The PDK used here is ASAP7 with modified .lib files: the timing, capacitance and power values were changed, while the .lef, .gds and wire RC files are unchanged. All results below are for the modified .lib, and differ from what the original PDK gives.

--- src/rtl/regfile_write_buffer_if.sv ---
// Handshake and drain bundle for the register-file write buffer.
// Producer side is master, buffer side is slave.
interface regfile_write_buffer_if #(
  parameter int DEPTH = 4,
  parameter int AW    = 5,
  parameter int DW    = 32
);
  localparam int CW = $clog2(DEPTH) + 1;

  logic          in_valid;
  logic          in_ready;
  logic [AW-1:0] in_reg;
  logic [DW-1:0] in_data;
  logic          drain_hold;

  logic          Reg_Write;
  logic [AW-1:0] Write_Reg;
  logic [DW-1:0] Write_Data;

  logic [CW-1:0] count;
  logic          empty;
  logic          full;

  logic [AW-1:0] lk_reg1;
  logic [AW-1:0] lk_reg2;
  logic          lk_hit1;
  logic          lk_hit2;
  logic [DW-1:0] lk_data1;
  logic [DW-1:0] lk_data2;

  modport master (
    output in_valid, in_reg, in_data, drain_hold,
    output lk_reg1, lk_reg2,
    input  in_ready, Reg_Write, Write_Reg, Write_Data,
    input  count, empty, full,
    input  lk_hit1, lk_hit2, lk_data1, lk_data2
  );

  modport slave (
    input  in_valid, in_reg, in_data, drain_hold,
    input  lk_reg1, lk_reg2,
    output in_ready, Reg_Write, Write_Reg, Write_Data,
    output count, empty, full,
    output lk_hit1, lk_hit2, lk_data1, lk_data2
  );
endinterface

--- src/rtl/regfile_write_buffer.sv ---
// In-order write FIFO feeding the single register-file write port.
// Define WRBUF_BYPASS_EN to enable forwarding lookups over queued entries.
module regfile_write_buffer #(
  parameter int DEPTH = 4,
  parameter int AW    = 5,
  parameter int DW    = 32
) (
  input logic                 clk,
  input logic                 rst,
  regfile_write_buffer_if.slave bus
);
  localparam int PW = $clog2(DEPTH);
  localparam int CW = PW + 1;

  logic [PW-1:0] rd_ptr_q, rd_ptr_d;
  logic [PW-1:0] wr_ptr_q, wr_ptr_d;
  logic [CW-1:0] count_q, count_d;
  logic [AW-1:0] reg_q  [DEPTH];
  logic [AW-1:0] reg_d  [DEPTH];
  logic [DW-1:0] data_q [DEPTH];
  logic [DW-1:0] data_d [DEPTH];

  logic          empty_w;
  logic          full_w;
  logic          push_hs;
  logic          push_en;
  logic          pop_en;

  assign empty_w = (count_q == '0);
  assign full_w  = (count_q == CW'(DEPTH));

  // Register 0 writes complete the handshake but are never stored.
  assign push_hs = bus.in_valid && !full_w;
  assign push_en = push_hs && (bus.in_reg != '0);
  assign pop_en  = !empty_w && !bus.drain_hold;

  assign bus.in_ready = !full_w;
  assign bus.count    = count_q;
  assign bus.empty    = empty_w;
  assign bus.full     = full_w;

  // Drain port: head entry presented whenever something is queued.
  always_comb begin
    bus.Reg_Write  = pop_en;
    bus.Write_Reg  = '0;
    bus.Write_Data = '0;
    if (!empty_w) begin
      bus.Write_Reg  = reg_q[rd_ptr_q];
      bus.Write_Data = data_q[rd_ptr_q];
    end
  end

  // Next-state for pointers, occupancy and storage.
  always_comb begin
    rd_ptr_d = rd_ptr_q;
    wr_ptr_d = wr_ptr_q;
    count_d  = count_q;
    reg_d    = reg_q;
    data_d   = data_q;
    if (push_en) begin
      reg_d[wr_ptr_q]  = bus.in_reg;
      data_d[wr_ptr_q] = bus.in_data;
      wr_ptr_d         = wr_ptr_q + 1'b1;
    end
    if (pop_en) begin
      rd_ptr_d = rd_ptr_q + 1'b1;
    end
    unique case ({push_en, pop_en})
      2'b10:   count_d = count_q + 1'b1;
      2'b01:   count_d = count_q - 1'b1;
      default: count_d = count_q;
    endcase
  end

  // State registers; reset discards every pending entry.
  always_ff @(posedge clk or posedge rst) begin
    if (rst) begin
      rd_ptr_q <= '0;
      wr_ptr_q <= '0;
      count_q  <= '0;
      for (int i = 0; i < DEPTH; i++) begin
        reg_q[i]  <= '0;
        data_q[i] <= '0;
      end
    end else begin
      rd_ptr_q <= rd_ptr_d;
      wr_ptr_q <= wr_ptr_d;
      count_q  <= count_d;
      reg_q    <= reg_d;
      data_q   <= data_d;
    end
  end

`ifdef WRBUF_BYPASS_EN
  logic          hit1, hit2;
  logic [DW-1:0] dat1, dat2;

  // Scan oldest to youngest so the youngest match wins.
  always_comb begin
    hit1 = 1'b0;
    hit2 = 1'b0;
    dat1 = '0;
    dat2 = '0;
    for (int k = 0; k < DEPTH; k++) begin : scan
      logic [PW-1:0] idx;
      idx = rd_ptr_q + PW'(k);
      if (CW'(k) < count_q) begin
        if (bus.lk_reg1 != '0 && reg_q[idx] == bus.lk_reg1) begin
          hit1 = 1'b1;
          dat1 = data_q[idx];
        end
        if (bus.lk_reg2 != '0 && reg_q[idx] == bus.lk_reg2) begin
          hit2 = 1'b1;
          dat2 = data_q[idx];
        end
      end
    end
  end

  assign bus.lk_hit1  = hit1;
  assign bus.lk_hit2  = hit2;
  assign bus.lk_data1 = dat1;
  assign bus.lk_data2 = dat2;
`else
  logic unused_lk;
  assign unused_lk    = ^{bus.lk_reg1, bus.lk_reg2};
  assign bus.lk_hit1  = 1'b0;
  assign bus.lk_hit2  = 1'b0;
  assign bus.lk_data1 = '0;
  assign bus.lk_data2 = '0;
`endif

endmodule

--- src/flat_wrapper.sv ---
// flat-port wrapper written by rule: the top's interface ports become plain ports
module regfile_write_buffer_flat 
#(
  parameter int DEPTH = 4,
  parameter int AW    = 5,
  parameter int DW    = 32
)
  (clk, rst, bus_in_valid, bus_in_reg, bus_in_data, bus_drain_hold, bus_lk_reg1, bus_lk_reg2, bus_in_ready, bus_Reg_Write, bus_Write_Reg, bus_Write_Data, bus_count, bus_empty, bus_full, bus_lk_hit1, bus_lk_hit2, bus_lk_data1, bus_lk_data2);
  regfile_write_buffer_if #(.DEPTH(DEPTH), .AW(AW), .DW(DW)) bus_i ();
  input logic clk;
  input logic rst;
  input wire logic [$bits(bus_i.in_valid)-1:0] bus_in_valid;
  input wire logic [$bits(bus_i.in_reg)-1:0] bus_in_reg;
  input wire logic [$bits(bus_i.in_data)-1:0] bus_in_data;
  input wire logic [$bits(bus_i.drain_hold)-1:0] bus_drain_hold;
  input wire logic [$bits(bus_i.lk_reg1)-1:0] bus_lk_reg1;
  input wire logic [$bits(bus_i.lk_reg2)-1:0] bus_lk_reg2;
  output wire logic [$bits(bus_i.in_ready)-1:0] bus_in_ready;
  output wire logic [$bits(bus_i.Reg_Write)-1:0] bus_Reg_Write;
  output wire logic [$bits(bus_i.Write_Reg)-1:0] bus_Write_Reg;
  output wire logic [$bits(bus_i.Write_Data)-1:0] bus_Write_Data;
  output wire logic [$bits(bus_i.count)-1:0] bus_count;
  output wire logic [$bits(bus_i.empty)-1:0] bus_empty;
  output wire logic [$bits(bus_i.full)-1:0] bus_full;
  output wire logic [$bits(bus_i.lk_hit1)-1:0] bus_lk_hit1;
  output wire logic [$bits(bus_i.lk_hit2)-1:0] bus_lk_hit2;
  output wire logic [$bits(bus_i.lk_data1)-1:0] bus_lk_data1;
  output wire logic [$bits(bus_i.lk_data2)-1:0] bus_lk_data2;
  assign bus_i.in_valid = bus_in_valid;
  assign bus_i.in_reg = bus_in_reg;
  assign bus_i.in_data = bus_in_data;
  assign bus_i.drain_hold = bus_drain_hold;
  assign bus_i.lk_reg1 = bus_lk_reg1;
  assign bus_i.lk_reg2 = bus_lk_reg2;
  assign bus_in_ready = bus_i.in_ready;
  assign bus_Reg_Write = bus_i.Reg_Write;
  assign bus_Write_Reg = bus_i.Write_Reg;
  assign bus_Write_Data = bus_i.Write_Data;
  assign bus_count = bus_i.count;
  assign bus_empty = bus_i.empty;
  assign bus_full = bus_i.full;
  assign bus_lk_hit1 = bus_i.lk_hit1;
  assign bus_lk_hit2 = bus_i.lk_hit2;
  assign bus_lk_data1 = bus_i.lk_data1;
  assign bus_lk_data2 = bus_i.lk_data2;
  regfile_write_buffer #(.DEPTH(DEPTH), .AW(AW), .DW(DW)) u_core (.clk(clk), .rst(rst), .bus(bus_i));
endmodule
--- config.mk ---
export PLATFORM = asap7
export DESIGN_NAME = regfile_write_buffer_flat
export DESIGN_NICKNAME = d
export VERILOG_FILES = /design/src/rtl/regfile_write_buffer_if.sv /design/src/rtl/regfile_write_buffer.sv /design/src/flat_wrapper.sv
export SDC_FILE = /design/constraint.sdc
export NUM_CORES = 1
export LEC_CHECK = 0
export ABC_AREA = 1
export ABC_CLOCK_PERIOD_IN_PS = 523
export BC_NLDM_LIB_FILES = /design/modified/asap7sc7p5t_AO_RVT_FF_nldm_211120.lib /design/modified/asap7sc7p5t_INVBUF_RVT_FF_nldm_220122.lib /design/modified/asap7sc7p5t_OA_RVT_FF_nldm_211120.lib /design/modified/asap7sc7p5t_SIMPLE_RVT_FF_nldm_211120.lib /design/modified/asap7sc7p5t_SEQ_RVT_FF_nldm_220123.lib
export BUFFER_PORTS_ARGS = -buffer_cell BUFx2_ASAP7_75t_R
export CAP_MARGIN = 20
export CELL_PAD_IN_SITES_DETAIL_PLACEMENT = 1
export CELL_PAD_IN_SITES_GLOBAL_PLACEMENT = 1
export CORE_MARGIN = 1.2
export CORE_UTILIZATION = 40
export CORNER = BC
export CTS_CLUSTER_DIAMETER = 15
export DETAILED_ROUTE_END_ITERATION = 10
export GPL_TIMING_DRIVEN = 0
export PLACE_DENSITY = 0.86
export SETUP_SLACK_MARGIN = 2.0
export SLEW_MARGIN = 20
export SYNTH_ARGS = -nofsm -noshare
export SYNTH_HDL_FRONTEND = slang
export SYNTH_SLANG_ARGS = --single-unit
--- constraint.sdc ---
# times in ps, capacitances in fF
create_clock -name clk -period 523 [get_ports clk]
set_input_delay 78.45 -clock clk [delete_from_list [all_inputs] [get_ports clk]]
set_output_delay 78.45 -clock clk [all_outputs]
set_load 10 [all_outputs]
--- asap7_excerpts/config.mk ---
# From asap7/config.mk (excerpt)
# A value set with ?= is a default, which the design's own settings replace.
export DONT_USE_CELLS          = *x1p*_ASAP7* *xp*_ASAP7*
export DONT_USE_CELLS          += SDF* ICG*
export MIN_ROUTING_LAYER       ?= M2
export MIN_CLK_ROUTING_LAYER   ?= M4
export MAX_ROUTING_LAYER       ?= M7
--- asap7_excerpts/tech.lef ---
# From asap7/lef/asap7_tech_1x_201209.lef (excerpt)
LAYER M1
  TYPE ROUTING ;
  DIRECTION VERTICAL ;
  PITCH 0.036 ;
  WIDTH 0.018 ;
END M1
LAYER M2
  TYPE ROUTING ;
  DIRECTION HORIZONTAL ;
  WIDTH 0.018 ;
  PITCH 0.045 0.036 ;
END M2
LAYER M3
  TYPE ROUTING ;
  DIRECTION VERTICAL ;
  PITCH 0.036 ;
  WIDTH 0.018 ;
END M3
LAYER M4
  TYPE ROUTING ;
  DIRECTION HORIZONTAL ;
  PITCH 0.048 ;
  WIDTH 0.024 ;
END M4
LAYER M5
  TYPE ROUTING ;
  DIRECTION VERTICAL ;
  PITCH 0.048 ;
  WIDTH 0.024 ;
END M5
LAYER M6
  TYPE ROUTING ;
  DIRECTION HORIZONTAL ;
  PITCH 0.064 ;
  WIDTH 0.032 ;
END M6
LAYER M7
  TYPE ROUTING ;
  DIRECTION VERTICAL ;
  PITCH 0.064 ;
  WIDTH 0.032 ;
  TYPE ROUTING ;
  DIRECTION VERTICAL ;
END M7
# From asap7/lef/asap7sc7p5t_28_R_1x_220121a.lef (excerpt)
SITE asap7sc7p5t
  CLASS CORE ;
  SIZE 0.054 BY 0.270 ;
END asap7sc7p5t
--- asap7_excerpts/setRC.tcl ---
# From asap7/setRC.tcl (excerpt)
# Resistance in kohm and capacitance in fF, per um of wire. Final timing uses extracted values instead.
set_layer_rc -layer M2 -resistance 4.62311E-02 -capacitance 1.84542E-01
set_layer_rc -layer M3 -resistance 3.63251E-02 -capacitance 1.53955E-01
set_layer_rc -layer M4 -resistance 2.03083E-02 -capacitance 1.89434E-01
set_layer_rc -layer M5 -resistance 1.93005E-02 -capacitance 1.71593E-01
set_layer_rc -layer M6 -resistance 1.18619E-02 -capacitance 1.76146E-01
set_layer_rc -layer M7 -resistance 1.25311E-02 -capacitance 1.47030E-01
set_wire_rc -signal -resistance 3.23151E-02 -capacitance 1.73323E-01
set_wire_rc -clock -resistance 5.13971E-02 -capacitance 1.44549E-01
--- asap7_excerpts/modified/cells.lib ---
/* modified .lib (not the original values) */
/* An excerpt, not the whole library; the values are the modified ones that the flow read. Cells:
   for some kinds of gate, the type with the most total area after synthesis (run 1). Some cells of
   the worst setup path after synthesis (run 1) are included. Some of that path's arcs have their
   delay table, with only the index points near the path's slews and loads. Of an arc's conditions,
   only those that set its delay on the path are kept. The other tables are samples, cut to their
   first index points. All files have the units and conditions of the first. Other cells, attributes
   and tables are omitted. */
/* /design/modified/asap7sc7p5t_AO_RVT_FF_nldm_211120.lib (modified) */
library (asap7sc7p5t_AO_RVT_FF_nldm_211120) {
  delay_model : table_lookup;
  capacitive_load_unit (1,ff);
  leakage_power_unit : "1pW";
  time_unit : "1ps";
  voltage_unit : "1V";
  nom_voltage : 0.77;
  lu_table_template (delay_template_7x7_x1) {
    variable_1 : input_net_transition;
    variable_2 : total_output_net_capacitance;
  }
  power_lut_template (power_template_7x7_x1) {
    variable_1 : input_transition_time;
    variable_2 : total_output_net_capacitance;
  }
  cell (AO21x1_ASAP7_75t_R) {
    area : 0.08748;
    leakage_power () {
      value : 63.9718;
    }
    pin (Y) {
      direction : output;
      function : "(A1 * A2) + (B)";
      internal_power () {
        related_pin : "B";
        when : "(!A1 * !A2)";
        rise_power (power_template_7x7_x1) {
          index_1 ("5, 10");
          index_2 ("0.72, 1.44");
          values ( \
            "0.149476, 0.156508", \
            "0.142298, 0.148085" \
          );
        }
      }
    }
    pin (A1) {
      direction : input;
      capacitance : 0.558007;
    }
    pin (A2) {
      direction : input;
      capacitance : 0.570756;
    }
    pin (B) {
      direction : input;
      capacitance : 0.571017;
    }
  }
  cell (AOI21x1_ASAP7_75t_R) {
    area : 0.11664;
    pin (Y) {
      direction : output;
      function : "(!A1 * !B) + (!A2 * !B)";
      timing () {
        related_pin : "B";
        timing_sense : negative_unate;
        timing_type : combinational;
        when : "(A1 * !A2)";
        cell_fall (delay_template_7x7_x1) {
          index_1 ("20, 40, 80, 160");
          index_2 ("5.76, 11.52");
          values ( \
            "20.2259, 30.9145", \
            "26.1319, 37.7893", \
            "33.9581, 49.2423", \
            "43.938, 64.409" \
          );
        }
      }
    }
    pin (A1) {
      direction : input;
      capacitance : 1.11581;
    }
    pin (A2) {
      direction : input;
      capacitance : 0.980793;
    }
    pin (B) {
      direction : input;
      capacitance : 1.11746;
    }
  }
}
/* /design/modified/asap7sc7p5t_INVBUF_RVT_FF_nldm_220122.lib (modified) */
library (asap7sc7p5t_INVBUF_RVT_FF_nldm_211120) {
  lu_table_template (delay_template_7x7_x1) {
    variable_1 : input_net_transition;
    variable_2 : total_output_net_capacitance;
  }
  cell (BUFx2_ASAP7_75t_R) {
    area : 0.0729;
    leakage_power () {
      value : 133.077;
    }
    pin (Y) {
      direction : output;
      function : "A";
      timing () {
        related_pin : "A";
        timing_sense : positive_unate;
        timing_type : combinational;
        cell_rise (delay_template_7x7_x1) {
          index_1 ("5, 10, 20, 40, 80");
          index_2 ("5.76, 11.52");
          values ( \
            "22.1339, 31.0579", \
            "23.9033, 32.8257", \
            "27.0174, 35.9385", \
            "31.3843, 40.3905", \
            "37.1498, 46.0894" \
          );
        }
      }
    }
    pin (A) {
      direction : input;
      capacitance : 0.559731;
    }
  }
  cell (BUFx4f_ASAP7_75t_R) {
    area : 0.11664;
    pin (Y) {
      direction : output;
      function : "A";
      timing () {
        related_pin : "A";
        timing_sense : positive_unate;
        timing_type : combinational;
        cell_rise (delay_template_7x7_x1) {
          index_1 ("10, 20");
          index_2 ("5.76, 11.52");
          values ( \
            "18.5966, 23.3283", \
            "21.6372, 26.3481" \
          );
        }
      }
    }
    pin (A) {
      direction : input;
      capacitance : 1.05725;
    }
  }
  cell (INVx1_ASAP7_75t_R) {
    area : 0.04374;
    leakage_power () {
      value : 48.272;
    }
    pin (Y) {
      direction : output;
      function : "!A";
      timing () {
        related_pin : "A";
        timing_sense : negative_unate;
        timing_type : combinational;
        cell_rise (delay_template_7x7_x1) {
          index_1 ("5, 10");
          index_2 ("0.72, 1.44, 2.88");
          values ( \
            "6.33211, 8.73981, 13.4545", \
            "8.13408, 10.7901, 15.4835" \
          );
        }
      }
    }
    pin (A) {
      direction : input;
      capacitance : 0.608507;
    }
  }
}
/* /design/modified/asap7sc7p5t_OA_RVT_FF_nldm_211120.lib (modified) */
library (asap7sc7p5t_OA_RVT_FF_nldm_211120) {
  lu_table_template (delay_template_7x7_x1) {
    variable_1 : input_net_transition;
    variable_2 : total_output_net_capacitance;
  }
  power_lut_template (power_template_7x7_x1) {
    variable_1 : input_transition_time;
    variable_2 : total_output_net_capacitance;
  }
  cell (OAI21x1_ASAP7_75t_R) {
    area : 0.11664;
    leakage_power () {
      value : 122.71;
    }
    pin (Y) {
      direction : output;
      function : "(!A1 * !A2) + (!B)";
      timing () {
        related_pin : "A1";
        timing_sense : negative_unate;
        timing_type : combinational;
        cell_rise (delay_template_7x7_x1) {
          index_1 ("5, 10");
          index_2 ("0.72, 1.44, 2.88");
          values ( \
            "6.63297, 8.29983, 11.5249", \
            "7.94268, 9.5834, 12.8183" \
          );
        }
      }
      internal_power () {
        related_pin : "B";
        when : "(!A1 * A2)";
        rise_power (power_template_7x7_x1) {
          index_1 ("5, 10, 20");
          index_2 ("0.72, 1.44, 2.88");
          values ( \
            "0.910112, 0.92771, 0.952186", \
            "0.889028, 0.899647, 0.922085", \
            "0.88928, 0.897339, 0.905735" \
          );
        }
      }
    }
    pin (A1) {
      direction : input;
      capacitance : 1.2516;
    }
    pin (A2) {
      direction : input;
      capacitance : 1.08971;
    }
    pin (B) {
      direction : input;
      capacitance : 1.39268;
    }
  }
}
/* /design/modified/asap7sc7p5t_SIMPLE_RVT_FF_nldm_211120.lib (modified) */
library (asap7sc7p5t_SIMPLE_RVT_FF_nldm_250407) {
  lu_table_template (delay_template_7x7) {
    variable_1 : input_net_transition;
    variable_2 : total_output_net_capacitance;
  }
  cell (AND2x2_ASAP7_75t_R) {
    area : 0.08748;
    cell_leakage_power : 92.3034;
    leakage_power () {
      value : 92.3034;
    }
    pin (Y) {
      direction : output;
      function : "(A * B)";
    }
    pin (A) {
      direction : input;
      capacitance : 0.508974;
    }
    pin (B) {
      direction : input;
      capacitance : 0.51931;
    }
  }
  cell (AND3x1_ASAP7_75t_R) {
    area : 0.08748;
    pin (Y) {
      direction : output;
      function : "(A * B * C)";
      timing () {
        related_pin : "A";
        timing_sense : positive_unate;
        timing_type : combinational;
        cell_rise (delay_template_7x7) {
          index_1 ("5, 10, 20, 40");
          index_2 ("1.44, 2.88");
          values ( \
            "19.0132, 23.5521", \
            "20.3023, 24.8341", \
            "22.9007, 27.4469", \
            "26.4088, 31.0722" \
          );
        }
      }
    }
    pin (A) {
      direction : input;
      capacitance : 0.58799;
    }
    pin (B) {
      direction : input;
      capacitance : 0.551202;
    }
    pin (C) {
      direction : input;
      capacitance : 0.580875;
    }
  }
  cell (NAND2x2_ASAP7_75t_R) {
    area : 0.1458;
    cell_leakage_power : 205.926;
    leakage_power () {
      value : 205.926;
    }
    pin (Y) {
      direction : output;
      function : "(!A) + (!B)";
      timing () {
        related_pin : "A";
        timing_sense : negative_unate;
        timing_type : combinational;
        cell_rise (delay_template_7x7) {
          index_1 ("5, 10, 20");
          index_2 ("1.44, 2.88");
          values ( \
            "12.7087, 16.0378", \
            "15.4252, 18.7745", \
            "20.1716, 24.1806" \
          );
        }
      }
    }
    pin (A) {
      direction : input;
      capacitance : 1.65828;
    }
    pin (B) {
      direction : input;
      capacitance : 1.75519;
    }
  }
  cell (NOR2x1_ASAP7_75t_R) {
    area : 0.08748;
    cell_leakage_power : 59.6348;
    leakage_power () {
      value : 59.6348;
    }
    pin (Y) {
      direction : output;
      function : "(!A * !B)";
      timing () {
        related_pin : "A";
        timing_sense : negative_unate;
        timing_type : combinational;
        cell_rise (delay_template_7x7) {
          index_1 ("5, 10");
          index_2 ("0.72, 1.44");
          values ( \
            "6.38392, 8.16131", \
            "7.53061, 9.36473" \
          );
        }
      }
    }
    pin (A) {
      direction : input;
      capacitance : 1.07855;
    }
    pin (B) {
      direction : input;
      capacitance : 1.09315;
    }
  }
  cell (TIEHIx1_ASAP7_75t_R) {
    area : 0.04374;
    cell_leakage_power : 0.873494;
    leakage_power () {
      value : 0.873494;
    }
    pin (H) {
      direction : output;
      function : "1";
    }
  }
  cell (XOR2x2_ASAP7_75t_R) {
    area : 0.16038;
    cell_leakage_power : 140.371;
    leakage_power () {
      value : 140.371;
    }
    pin (Y) {
      direction : output;
      function : "(A * !B) + (!A * B)";
      timing () {
        related_pin : "A";
        timing_sense : non_unate;
        timing_type : combinational;
        cell_rise (delay_template_7x7) {
          index_1 ("5, 10");
          index_2 ("1.44, 2.88");
          values ( \
            "37.7881, 42.0173", \
            "40.1885, 44.4244" \
          );
        }
      }
    }
    pin (A) {
      direction : input;
      capacitance : 0.796661;
    }
    pin (B) {
      direction : input;
      capacitance : 0.865392;
    }
  }
}
/* /design/modified/asap7sc7p5t_SEQ_RVT_FF_nldm_220123.lib (modified) */
library (asap7sc7p5t_SEQ_RVT_FF_nldm_220123) {
  lu_table_template (delay_template_7x7) {
    variable_1 : input_net_transition;
    variable_2 : total_output_net_capacitance;
  }
  power_lut_template (passive_power_template_7x1) {
    variable_1 : input_transition_time;
  }
  cell (DFFASRHQNx1_ASAP7_75t_R) {
    area : 0.37908;
    leakage_power () {
      value : 242.152;
    }
    pin (QN) {
      direction : output;
      function : "IQN";
      timing () {
        related_pin : "CLK";
        timing_sense : non_unate;
        timing_type : rising_edge;
        cell_rise (delay_template_7x7) {
          index_1 ("5, 10");
          index_2 ("0.72, 1.44, 2.88");
          values ( \
            "34.7273, 38.0473, 43.5271", \
            "36.1515, 39.4809, 44.9634" \
          );
        }
      }
    }
    pin (CLK) {
      direction : input;
      capacitance : 0.588688;
      internal_power () {
        when : "(!D * !RESETN * !SETN * !QN)";
        rise_power (passive_power_template_7x1) {
          index_1 ("5, 10");
          values ( \
            "0.438195, 0.431855" \
          );
        }
      }
    }
    pin (D) {
      direction : input;
      capacitance : 0.729412;
    }
    pin (RESETN) {
      direction : input;
      capacitance : 0.939404;
    }
    pin (SETN) {
      direction : input;
      capacitance : 1.36242;
    }
    ff (IQN,IQNN) {
      clear : "!SETN";
      clocked_on : "CLK";
      next_state : "!D";
      preset : "!RESETN";
    }
  }
}
(results with the modified .lib)
# Yosys cells after proc, flatten, opt, wreduce, memory -nomap -nowiden

Index checks and enable logic that the tools add are counted.

Output and inout port bits: 110
Input port bits: 51
Register bits: 155

Add/subtract/negate cells: 4
Multiplexer cells: 15
Reductions and logical operators: 10
Eq/ne operators: 3
Order comparisons: 3
Bitwise operators: 2

Operators by type and width:

| cell                | count |
|---|---|
| $bwmux 128          | 1 |
| $mux 32             | 4 |
| $bmux 32 s2         | 1 |
| $demux 32 s2        | 1 |
| $bwmux 20           | 1 |
| $mux 5              | 4 |
| $bmux 5 s2          | 1 |
| $demux 5 s2         | 1 |
| $ge 3x3->1 const B  | 2 |
| $not 2->3           | 2 |
| $pmux 3 s2          | 1 |
| $reduce_bool 5->1   | 1 |
| $add 2x1->2 const B | 2 |
| $logic_and 1x1->1   | 4 |
| $add 3x1->3 const B | 1 |
| $eq 3x3->1 const B  | 1 |
| $logic_not 1->1     | 3 |
| $logic_not 3->1     | 1 |
| $lt 3x1->1 const B  | 1 |
| $sub 3x1->3 const B | 1 |
| $eq 2x1->1 const B  | 1 |
| $eq 2x2->1 const B  | 1 |
| $reduce_bool 2->1   | 1 |

# Depth between registers and ports, before layout

Gate-level depths: netlist (run 1).

Depth in word-level cells: 6
Mapped depth: 10
Mapped depth without buffers: 9

# Worst setup path after synthesis (run 1)

Ideal clock, no wire load.

Kind: reg2out
Start: register u_core.count_q[2], in the netlist u_core.bus.count[2]
End: output bus_Write_Data[0]
Slack: 256.9 ps
Arrival: 187.7 ps
Path buffers: 3
Cell stages (with the launch flop): 6
Path through: DFFASRHQNx1 BUFx4f AND3x1 BUFx2 BUFx2 AOI21x1

Word-level cells in the longest chain between the ends: 2

Ends and longest elaborated chain:

| element                | line                       | source |
|---|---|---|
| start, declared        | regfile_write_buffer.sv:17 | `logic [CW-1:0] count_q, count_d;` |
| start signal, assigned | regfile_write_buffer.sv:88 | `count_q <= count_d;` |
| $logic_not 3->1        | regfile_write_buffer.sv:29 | `assign empty_w = (count_q == '0);` |
| $mux 32                | regfile_write_buffer.sv:47 | `if (!empty_w) begin` |
| end, declared          | flat_wrapper.sv:21         | `output wire logic [$bits(bus_i.Write_Data)-1:0] bus_Write_Data;` |

Every way passes these cells.

# Worst setup path after layout (run 1)

Start: register u_core.count_q[2], in the netlist u_core.bus.count[2]
End: output bus_Write_Reg[1]

Word-level cells in the longest chain between the ends: 2

Ends and longest elaborated chain:

| element         | line                       | source |
|---|---|---|
| $logic_not 3->1 | regfile_write_buffer.sv:29 |  |
| $mux 5          | regfile_write_buffer.sv:47 |  |
| end, declared   | flat_wrapper.sv:20         | `output wire logic [$bits(bus_i.Write_Reg)-1:0] bus_Write_Reg;` |

Every way passes these cells.

# Use of the excerpt's cells after synthesis (run 1)

Cells by type:

| cell type                     | count | area of all instances (sq um) |
|---|---|---|
| DFFASRHQNx1                   | 155   | 58.757 |
| AO21x1                        | 296   | 25.894 |
| OAI21x1                       | 79    | 9.215 |
| BUFx2                         | 117   | 8.529 |
| NOR2x1                        | 87    | 7.611 |
| AOI21x1                       | 38    | 4.432 |
| INVx1                         | 52    | 2.274 |
| XOR2x2                        | 4     | 0.642 |
| BUFx4f                        | 4     | 0.467 |
| NAND2x2                       | 2     | 0.292 |
| AND2x2                        | 3     | 0.262 |
| AND3x1                        | 3     | 0.262 |
| TIEHIx1                       | 1     | 0.044 |
| types not in the excerpt (10) | 25    | 3.003 |
| total                         | 866   | 121.685 |

# Slew, load and delay along the worst setup path after synthesis (run 1)

Ideal clock, no wire load.

Kind: reg2out
Launch clock arrival: 0.0 ps

Arc by arc:

| cell type   | arc       | edges        | input slew (ps) | fanout | load capacitance (fF) | cell delay (ps) | arrival at the output (ps) |
|---|---|---|---|---|---|---|---|
| DFFASRHQNx1 | CLK -> QN | rise -> rise | 0.0             | 1      | 1.06                  | 34.9            | 34.9 |
| BUFx4f      | A -> Y    | rise -> rise | 14.8            | 5      | 6.87                  | 21.0            | 55.8 |
| AND3x1      | A -> Y    | rise -> rise | 15.6            | 3      | 2.21                  | 24.2            | 80.0 |
| BUFx2       | A -> Y    | rise -> rise | 18.5            | 10     | 10.06                 | 33.2            | 113.2 |
| BUFx2       | A -> Y    | rise -> rise | 37.6            | 10     | 11.17                 | 39.3            | 152.5 |
| AOI21x1     | B -> Y    | rise -> fall | 41.7            | 1      | 10.00                 | 35.2            | 187.7 |

Arrival: 187.7 ps
Data required time: 444.5 ps
Slack: 256.9 ps

(results with the modified .lib)
==> metrics.cfg, run 1 <==
[run_status]
status = complete, no violations

[worst_setup_path]
startpoint_type = flip-flop
slowest_stage = BUFx2
path_common_cell = BUFx2
path_class = reg2out
end_kind = output pin
arrival_ps = 309
cp_data_required_time_ps = 445
slowest_delay_ps = 46
worstPathCellList = BUFx4f -> AND3x1 -> BUFx2 -> BUFx2 -> AOI21x1 -> BUFx2
critPathMaxFanout = 10

[sta]
clock.fmax_mhz = 2580
finalSetupViolCount = 0
finalCriticalPeriod_ps = 387
setup_tns_ps = 0
max_slew_margin = 0.631
rsz0062_at_grt = false
hold_viol = 0
skew_ps = 5.23
worstMarginPinSlew_ps = 118
postLayoutSetupSlackWorst_ps = 136
slew_viol_final = 0
min_period_over_period = 0.741

[grt]
grt.busiest_layer = M2
m2_usage = 0.211
grt_usage = 0.0946
grt_pass1_wl_mm = 4.66
grt_max_degree = 35
gr-total-overflow = 0
grt.m4_usage = 0.0260
m3_usage = 0.200
grt_pass1_vias = 8609

[finish]
drive_above_1_share = 0.222
area_delta_synth_final_pct = 21.0
final_nets = 1243
fillCellCount = 2077
seqCellArea_um2 = 58.8
fin_area_um2 = 147
multiInputGateArea_um2 = 49.8
post-route-util = 0.490
n_antenna_cell = 0

[power]
irDropWorstVdd_mv = 6.24
power_density_mw_per_mm2 = 26800
power.leakage_nw = 77.6
p_total_mw = 3.94

[synthesis]
synth-seq-area-share = 0.483
postSynthAreaPerCell_um2 = 0.141
synthDistinctLibCells = 23
synth_area_um2 = 122
yosysWarningCount = 1
synth_cells = 866
yosys_register_bits = 155

[placed_design]
place_hpwl_mm = 2.27
dpl_worst_slack_ps = 215
io_buffers = 84
gp_congestion = 0.578
placed_cell_area_um2 = 142

[clock_network]
clk_pin_slew_ps = 20
cts_root_buffer = BUFx4
cts_max_path_buffers = 2
cts-resized-gates = 0
hold_buffers = 0
cts_buffers = 17
cts_tree = done
cts_max_level = 4
clock_sink_count = 155
cts_setup_buffers = 0
clk_latency_ps = 74

[min_path]
hold_class = in2reg

[detailed_routing]
drt_wl_total_mm = 3.06
ant_nets = 0
drt_first_pass_iters = 4
drc = 0
via_per_inst = 6.88
via_count = 9165
drt_iter0_drc = 241
post_drt_wl_per_cell_um = 2.29

[floorplanning]
die_area_um2 = 394
core-area_um2 = 300
pin_count = 161
start_util = 0.405
num_rows = 64
chipHeight_um = 19.8
chipWidth_um = 19.8

[run]
maxCapViolations = 0

-- metrics by stage --
stage / hold slack, ps / cells
after floorplan: 42.4 / 1085
after global placement: 43.2 / 1297
after detailed placement: 43.8 / 1301
after CTS: 21.2 / 1333
after global routing: 18.2 / 1333
final: 20.5 / 1333
-- where the power goes --
group / total, mW / switching (mW) / internal (mW)
clock network: 0.524 / 0.198 / 0.326
logic: 2.26 / 1.20 / 1.06
registers: 1.15 / 0.144 / 1.01
-- final timing paths --
check | startpoint | end | slack [ps] | cells after the start
hold reg to reg | u_core.data_q[27] | u_core.data_q[27] | 44 | 2
hold / removal | bus_in_data[29] | u_core.data_q[61] | 21 | 2
setup reg to reg | u_core.bus.count[0] | u_core.data_q[0] | 276 | 7
setup / recovery | u_core.bus.count[2] | bus_Write_Reg[1] | 136 | 6
min in group asynchronous | rst | u_core.data_q[59] | 25 | 2
max in group asynchronous | rst | u_core.data_q[109] | 351 | 5
-- cell families after synthesis --
| family | count (synthesis) | share of synthesized area |
|---|---|---|
| AOI/OAI and AO/OA | 414 | 0.326 |
| xor gates and xnor gates | 4 | 0.00527 |
| DFF | 155 | 0.483 |
| other | 2 | 0.000719 |
| and+or+nand+nor | 103 | 0.0784 |
| buffers and inverters | 188 | 0.107 |
-- sequential cells by signal, indices dropped and copies added, names as in the netlist --
name              count
u_core.bus.count      3
u_core.wr_ptr_q       2
u_core.data_q       128
u_core.reg_q         20
u_core.rd_ptr_q       2
-- critical path, delay by kind of cell, from the launching register on --
| family | cells | cell delay, ps |
|---|---|---|
| buffers and inverters | 4 | 141 |
| DFF | 1 | 39 |
| and+or+nand+nor | 1 | 31 |
| AOI/OAI and AO/OA | 1 | 17 |
-- final cells by class --
class,instances,area share
multi-input combinational,521,0.338
inverter,54,0.0166
sequential,155,0.399
tap,128,0.0254
tie,221,0.0657
buffer,134,0.0720
timing repair buffer,88,0.0503
clock buffer,17,0.0229
clock inverter,15,0.00961
-- Yosys cell counts --
library cell  count  area, um2
DFFASRHQNx1     155       58.8
NOR2x1           87       7.61
NAND2x1           2      0.175
AO21x1          296       25.9
AND3x1            3      0.262
NOR2x2            1      0.146
NOR3x1            4      0.642
OA21x2            1      0.102
AND2x2            3      0.262
INVx1            52       2.27
BUFx2           117       8.53
AND2x4            1      0.146
INVx4             1     0.0875
XOR2x2            4      0.642
BUFx4f            4      0.467
BUFx6f            8       1.17
TIEHIx1           1     0.0437
AOI21x1          38       4.43
BUFx3             5      0.437
NAND2x2           2      0.292
TIELOx1           1     0.0437
INVx2             1     0.0583
OAI21x1          79       9.21
-- metal layers --
layer	wire [um]	vias up
M6	0	0
M4	357	112
M5	110	0
M7	0	-
M2	1050	5135
M3	1540	647
M1	-	3271
-- cell usage in the layout (no fill, tap or decap), types with 4 or more instances in the layout --
cell type | Yosys | routed
BUFx2 | 117 | 201
XOR2x2 | 4 | 4
TIELOx1 | 1 | 66
TIEHIx1 | 1 | 155
AO21x1 | 296 | 296
NOR3x1 | 4 | 4
OAI21x1 | 79 | 79
AOI21x1 | 38 | 38
DFFASRHQNx1 | 155 | 155
BUFx16f | 0 | 4
INVx1 | 52 | 53
BUFx10 | 0 | 16
BUFx4f | 4 | 4
BUFx3 | 5 | 5
INVx3 | 0 | 5
BUFx6f | 8 | 8
INVx5 | 0 | 5
NOR2x1 | 87 | 87
(Power assumes the default switching activity.)
==> run 2, diff against run 1 <==
--- a/config.mk
+++ b/config.mk
@@ -5,8 +5,8 @@
 export SDC_FILE = /design/constraint.sdc
 export NUM_CORES = 1
 export LEC_CHECK = 0
-export ABC_AREA = 1
-export ABC_CLOCK_PERIOD_IN_PS = 523
+export ABC_AREA = 0
+export ABC_CLOCK_PERIOD_IN_PS = 330
 export BC_NLDM_LIB_FILES = /design/modified/asap7sc7p5t_AO_RVT_FF_nldm_211120.lib /design/modified/asap7sc7p5t_INVBUF_RVT_FF_nldm_220122.lib /design/modified/asap7sc7p5t_OA_RVT_FF_nldm_211120.lib /design/modified/asap7sc7p5t_SIMPLE_RVT_FF_nldm_211120.lib /design/modified/asap7sc7p5t_SEQ_RVT_FF_nldm_220123.lib
 export BUFFER_PORTS_ARGS = -buffer_cell BUFx2_ASAP7_75t_R
 export CAP_MARGIN = 20
@@ -18,7 +18,7 @@
 export CTS_CLUSTER_DIAMETER = 15
 export DETAILED_ROUTE_END_ITERATION = 10
 export GPL_TIMING_DRIVEN = 0
-export PLACE_DENSITY = 0.86
+export PLACE_DENSITY = 0.89
 export SETUP_SLACK_MARGIN = 2.0
 export SLEW_MARGIN = 20
 export SYNTH_ARGS = -nofsm -noshare
==> constraint.sdc (replaced) <==
# times in ps, capacitances in fF
create_clock -name clk -period 330 [get_ports clk]
set_input_delay 49.5 -clock clk [delete_from_list [all_inputs] [get_ports clk]]
set_output_delay 49.5 -clock clk [all_outputs]
set_load 10 [all_outputs]
(results with the modified .lib)
==> metrics.cfg, run 2 <==
[run_status]
status = complete, no violations

[placed_design]
dpl_worst_slack_ps = 64.5
io_buffers = 84
placed_cell_area_um2 = 148
place_hpwl_mm = 2.42
gp_congestion = 0.578

[grt]
grt.busiest_layer = M2
grt_usage = 0.102
grt_pass1_vias = 9703
m3_usage = 0.218
gr-total-overflow = 0
grt_max_degree = 66
grt.m4_usage = 0.0240
m2_usage = 0.227
grt_pass1_wl_mm = 5.24

[worst_setup_path]
critPathMaxFanout = 10
startpoint_type = flip-flop
end_kind = output pin
cp_data_required_time_ps = 281
arrival_ps = 271
path_common_cell = BUFx6f
path_class = reg2out
slowest_delay_ps = 38
slowest_stage = DFFASRHQNx1
worstPathCellList = BUFx2 -> BUFx6f -> BUFx6f -> NAND2x2 -> OA211x2 -> OA21x2 -> BUFx3

[synthesis]
synthFlopType = DFFASRHQNx1
synth-seq-area-share = 0.463
yosys.area.top_type_share = 0.463
yosys_register_bits = 155
synth_cells = 966
synth_area_um2 = 127
synth_area_leaders = DFFASRHQNx1, OA21x2, AO21x1, BUFx2, OA211x2
synthTopCellsByCount = OA21x2, INVx1, DFFASRHQNx1
synth_top_area_cell = DFFASRHQNx1
synthDistinctLibCells = 23
yosysMostFrequentCell = OA21x2
yosysWarningCount = 1
postSynthAreaPerCell_um2 = 0.131
ys_async_sr_fraction = 1.00

[detailed_routing]
post_drt_wl_per_cell_um = 2.32
ant_nets = 0
via_per_inst = 6.84
drt_first_pass_iters = 4
m4_length_um = 417
drt_iter0_drc = 195
m3_length_mm = 1.76
via_count = 10100
wl_m2_mm = 1.15
drc = 0
drt_wl_total_mm = 3.42

[clock_network]
clk_pin_slew_ps = 22
clock_sink_count = 155
cts_max_level = 4
cts_max_path_buffers = 2
cts_tree = done
cts_root_buffer = BUFx4
cts_buffers = 17
clk_latency_ps = 76

[floorplanning]
start_util = 0.407
core-area_um2 = 312
die_area_um2 = 409
pin_count = 161
chipHeight_um = 20.2
num_rows = 65
chipWidth_um = 20.2

[finish]
area_delta_synth_final_pct = 25.6
fin_area_um2 = 160
post-route-util = 0.512
drive_above_1_share = 0.439
final_cell_mix = BUFx2, OA21x2, INVx1, DFFASRHQNx1, TIEHIx1
largest_register_ffs = 128
n_antenna_cell = 0
final_nets = 1382
largest_register = u_core.data_q
final_common_cell = BUFx2
fillCellCount = 2203

[power]
combPwrFrac = 0.635
pwr-share-seq = 0.244
power.leakage_nw = 102
p_total_mw = 7.58
power.clock.fraction = 0.120
switching_power_mw = 2.53
intPower_mw = 5.05
irDropWorstVdd_mv = 11.3
power_density_mw_per_mm2 = 47500
swShare = 0.334

[sta]
hold_viol = 0
postLayoutSetupSlackWorst_ps = 9.51
min_period_over_period = 0.971
slew_viol_final = 0
finalSetupViolCount = 0
clock.fmax_mhz = 3120
max_slew_margin = 0.598
finalCriticalPeriod_ps = 320
worstMarginPinSlew_ps = 129
setup_tns_ps = 0
skew_ps = 5.76
rsz0062_at_grt = false

[min_path]
hold_class = in2reg

[run]
maxCapViolations = 0

[run 2: cell count changes after synthesis, moves of 8 or more]
| cell | before | now |
|---|---|---|
| AO21x1 | 296 | 149 |
| BUFx3 | 5 | 13 |
| OA211x2 | 0 | 75 |
| NAND2x1 | 2 | 77 |
| OA21x2 | 1 | 184 |
| OAI21x1 | 79 | 0 |
| INVx1 | 52 | 156 |
| NOR2x1 | 87 | 2 |
| AOI21x1 | 38 | 0 |
[run 2: cell type report]
type,count,area [um2],area share
Clock buffer,17,3.37,0.0211
Tie cell,221,9.67,0.0606
Multi-Input combinational cell,511,51.2,0.321
Timing Repair Buffer,127,10.5,0.0656
Clock inverter,15,4.20,0.0263
Sequential cell,155,58.8,0.368
Tap cell,130,3.79,0.0238
Buffer,141,11.2,0.0701
Inverter,157,6.95,0.0436
[run 2: critical path, delay by kind of cell, from the launching register on]
kind / cells / cell delay (ps)
DFF: 1 / 38
and+or+nand+nor: 1 / 20
buffers and inverters: 4 / 91
AOI/OAI and AO/OA: 2 / 33
[run 2: what timing repair did]
action / CTS / global route
endpoints found under the hold margin: 147 / 1
hold buffers: 37 / 1
setup endpoints to repair: 31 / 33
pin swaps: 0 / 8
setup buffers: 1 / 1
resized for setup: 12 / 47
[run 2: per-layer routing]
layer | vias to the layer above | part of all wire
M1 | 3612 | -
M2 | 5586 | 0.33
M3 | 774 | 0.51
M4 | 113 | 0.12
M5 | 0 | 0.029
M6 | 0 | 0
M7 | - | 0
[run 2: path summary, 6_finish.rpt]
path	start	endpoint	slack, ps	cells past startpoint
worst max-delay path	u_core.rd_ptr_q[0]	bus_Write_Data[4]	10	7
worst min-delay path	bus_in_reg[1]	u_core.reg_q[11]	5	3
worst max register to register	u_core.bus.count[0]	u_core.data_q[84]	97	7
worst min register to register	u_core.data_q[70]	u_core.data_q[70]	50	2
max in group asynchronous	rst	u_core.reg_q[18]	186	6
min in group asynchronous	rst	u_core.data_q[20]	12	4
[run 2: power by group through the flow]
| stage | Clock, mW | Combinational (mW) | Sequential, mW |
|---|---|---|---|
| CTS | 0.915 | 4.66 | 1.84 |
| floorplan | 0 | 3.94 | 1.86 |
| global placement | 0 | 4.55 | 1.88 |
| global route | 0.940 | 4.93 | 1.87 |
| finish | 0.912 | 4.81 | 1.85 |
| detailed placement | 0 | 4.60 | 1.87 |
[run 2: cells by family (layout without fill, tap and decap cells)]
logic type | count (synthesis) | after routing | synth area share
compound gates | 410 | 410 | 0.321
buf+inv | 298 | 457 | 0.139
flops | 155 | 155 | 0.463
simple gates | 94 | 94 | 0.0669
xor+xnor | 7 | 7 | 0.00895
other cells | 2 | 221 | 0.000689
[run 2: through the flow]
stage	hold WS, ps	std cells
after floorplan	47.4	1185
after global placement	48.9	1399
after detailed placement	49.8	1402
after CTS	3.36	1472
after global routing	2.96	1474
final	5.32	1474
==> run 3, diff against run 2 <==
--- a/config.mk
+++ b/config.mk
@@ -5,7 +5,7 @@
 export SDC_FILE = /design/constraint.sdc
 export NUM_CORES = 1
 export LEC_CHECK = 0
-export ABC_AREA = 0
+export ABC_AREA = 1
 export ABC_CLOCK_PERIOD_IN_PS = 330
 export BC_NLDM_LIB_FILES = /design/modified/asap7sc7p5t_AO_RVT_FF_nldm_211120.lib /design/modified/asap7sc7p5t_INVBUF_RVT_FF_nldm_220122.lib /design/modified/asap7sc7p5t_OA_RVT_FF_nldm_211120.lib /design/modified/asap7sc7p5t_SIMPLE_RVT_FF_nldm_211120.lib /design/modified/asap7sc7p5t_SEQ_RVT_FF_nldm_220123.lib
 export BUFFER_PORTS_ARGS = -buffer_cell BUFx2_ASAP7_75t_R
@@ -18,7 +18,7 @@
 export CTS_CLUSTER_DIAMETER = 15
 export DETAILED_ROUTE_END_ITERATION = 10
 export GPL_TIMING_DRIVEN = 0
-export PLACE_DENSITY = 0.89
+export PLACE_DENSITY = 0.88
 export SETUP_SLACK_MARGIN = 2.0
 export SLEW_MARGIN = 20
 export SYNTH_ARGS = -nofsm -noshare
(results with the modified .lib)
==> metrics.cfg, run 3 (synthesis gave the netlist of run 1 again) <==
[run_status]
status = complete, no violations

[detailed_routing]
ant_nets = 0
drc = 0
m4_length_um = 360
drt_wl_total_mm = 3.08
post_drt_wl_per_cell_um = 2.25
via_per_inst = 6.86
m3_length_mm = 1.60
drt_first_pass_iters = 4
drt_iter0_drc = 184
via_count = 9382
wl_m2_mm = 1.01

[clock_network]
cts_tree = done
cts_max_path_buffers = 2
cts_buffers = 17
clock_sink_count = 155
clk_latency_ps = 74
cts_max_level = 4
cts_root_buffer = BUFx4
clk_pin_slew_ps = 17

[sta]
rsz0062_at_grt = false
slew_viol_final = 0
min_period_over_period = 0.969
postLayoutSetupSlackWorst_ps = 10.2
hold_viol = 0
max_slew_margin = 0.562
finalCriticalPeriod_ps = 320
finalSetupViolCount = 0
skew_ps = 5.83
worstMarginPinSlew_ps = 140
clock.fmax_mhz = 3130

[worst_setup_path]
critPathMaxFanout = 10
arrival_ps = 270
cp_data_required_time_ps = 281
r2r_cells = 7
r2r_slack_ps = 84
path_common_cell = BUFx2
worstPathCellList = BUFx2 -> BUFx2 -> AO21x1 -> AO21x1 -> AOI21x1 -> BUFx2
end_kind = output pin
slowest_stage = DFFASRHQNx1
startpoint_type = flip-flop
slowest_delay_ps = 43
path_class = reg2out

[floorplanning]
chipHeight_um = 19.8
die_area_um2 = 394
pin_count = 161
num_rows = 64
chipWidth_um = 19.8
start_util = 0.405
core-area_um2 = 300

[power]
irDropWorstVdd_mv = 10.4
power.leakage_nw = 79.4
power_density_mw_per_mm2 = 41900

[finish]
largest_register_ffs = 128
n_antenna_cell = 0
final_nets = 1279
drive_above_1_share = 0.244
area_delta_synth_final_pct = 22.8
fin_area_um2 = 149
largest_register = u_core.data_q
fillCellCount = 2101
final_cells = 1367
final_cell_mix = AO21x1, BUFx2, DFFASRHQNx1, TIEHIx1, NOR2x1
final_common_cell = AO21x1

[grt]
grt_max_degree = 59
m2_usage = 0.205
m3_usage = 0.207
gr-total-overflow = 0
grt_pass1_wl_mm = 4.70
grt.m4_usage = 0.0277
grt_pass1_vias = 8965
grt.busiest_layer = M3
grt_usage = 0.0955

[min_path]
hold_class = in2async

[placed_design]
gp_congestion = 0.583
placed_cell_area_um2 = 142
dpl_worst_slack_ps = 49.8
place_hpwl_mm = 2.25
dp.cells = 1299
io_buffers = 84

[run]
maxCapViolations = 0

==> run 3: cell count changes in the layout (fill, tap and decap cells not counted), sizes merged, moves of 38 or more <==
cell | previous run | this run
AOI21 | 0 | 38
OA211 | 75 | 0
OAI21 | 0 | 79
NOR2 | 2 | 88
OA21 | 184 | 1
INV | 160 | 66
AO21 | 149 | 296
NAND2 | 80 | 4
==> run 3: worst max-delay path, delay by kind of cell (launching register included) <==
family          cells  cell delay [ps]
buf+inv             3               97
compound gates      3               53
flops               1               43
==> run 3: routing by layer <==
metal | up-vias | part of all wire
M1 | 3341 | -
M2 | 5217 | 0.33
M3 | 702 | 0.52
M4 | 120 | 0.12
M5 | 2 | 0.034
M6 | 0 | 0.00065
M7 | - | 0
==> run 3: final timing paths <==
check / startpoint / endpoint
worst max-delay path: u_core.rd_ptr_q[1] / bus_Write_Data[21]
worst max register to register: u_core.bus.count[0] / u_core.data_q[71]
worst min-delay path: rst / u_core.data_q[125]
worst min register to register: u_core.data_q[1] / u_core.data_q[1]
min in group clk: bus_in_data[27] / u_core.data_q[123]
max in group asynchronous: rst / u_core.data_q[76]
==> run 3: per-stage QoR <==
| stage | TNS, ps | hold slack, ps | power [mW] | utilization |
|---|---|---|---|---|
| after detailed placement | 0 | 43.7 | 5.42 | 0.472 |
| after floorplan | 0 | 42.4 | 4.79 | - |
| after global placement | -46.5 | 43.2 | 5.39 | 0.470 |
| final | 0 | 5.00 | 6.26 | 0.497 |
| after global routing | 0 | 4.70 | 6.41 | 0.497 |
| after CTS | 0 | 0.913 | 6.26 | 0.497 |
==> run 3: layout make-up <==
class | count | area, um2 | area share
Clock buffer | 17 | 3.37 | 0.0225
Tie cell | 221 | 9.67 | 0.0647
Tap cell | 128 | 3.73 | 0.0250
Inverter | 54 | 2.49 | 0.0167
Clock inverter | 13 | 1.12 | 0.00752
Buffer | 134 | 10.8 | 0.0723
Timing Repair Buffer | 124 | 9.61 | 0.0643
Sequential cell | 155 | 58.8 | 0.393
Multi-Input combinational cell | 521 | 49.8 | 0.334
==> run 3: power by group <==
part | leakage (nW) | total (mW) | switching, mW | internal [mW]
registers | 22.7 | 1.83 | 0.229 | 1.60
clock network | 5.79 | 0.807 | 0.299 | 0.508
logic | 50.9 | 3.62 | 1.91 | 1.72
==> run 3: repair_timing <==
item                                    in CTS  in global routing
endpoints found under the setup margin      20                 10
gates resized for setup                     13                  2
cloned                                       0                  0
hold endpoints to repair                   145                  2
pin swaps                                    0                  0
setup buffers                                0                  0
hold buffers                                37                  1
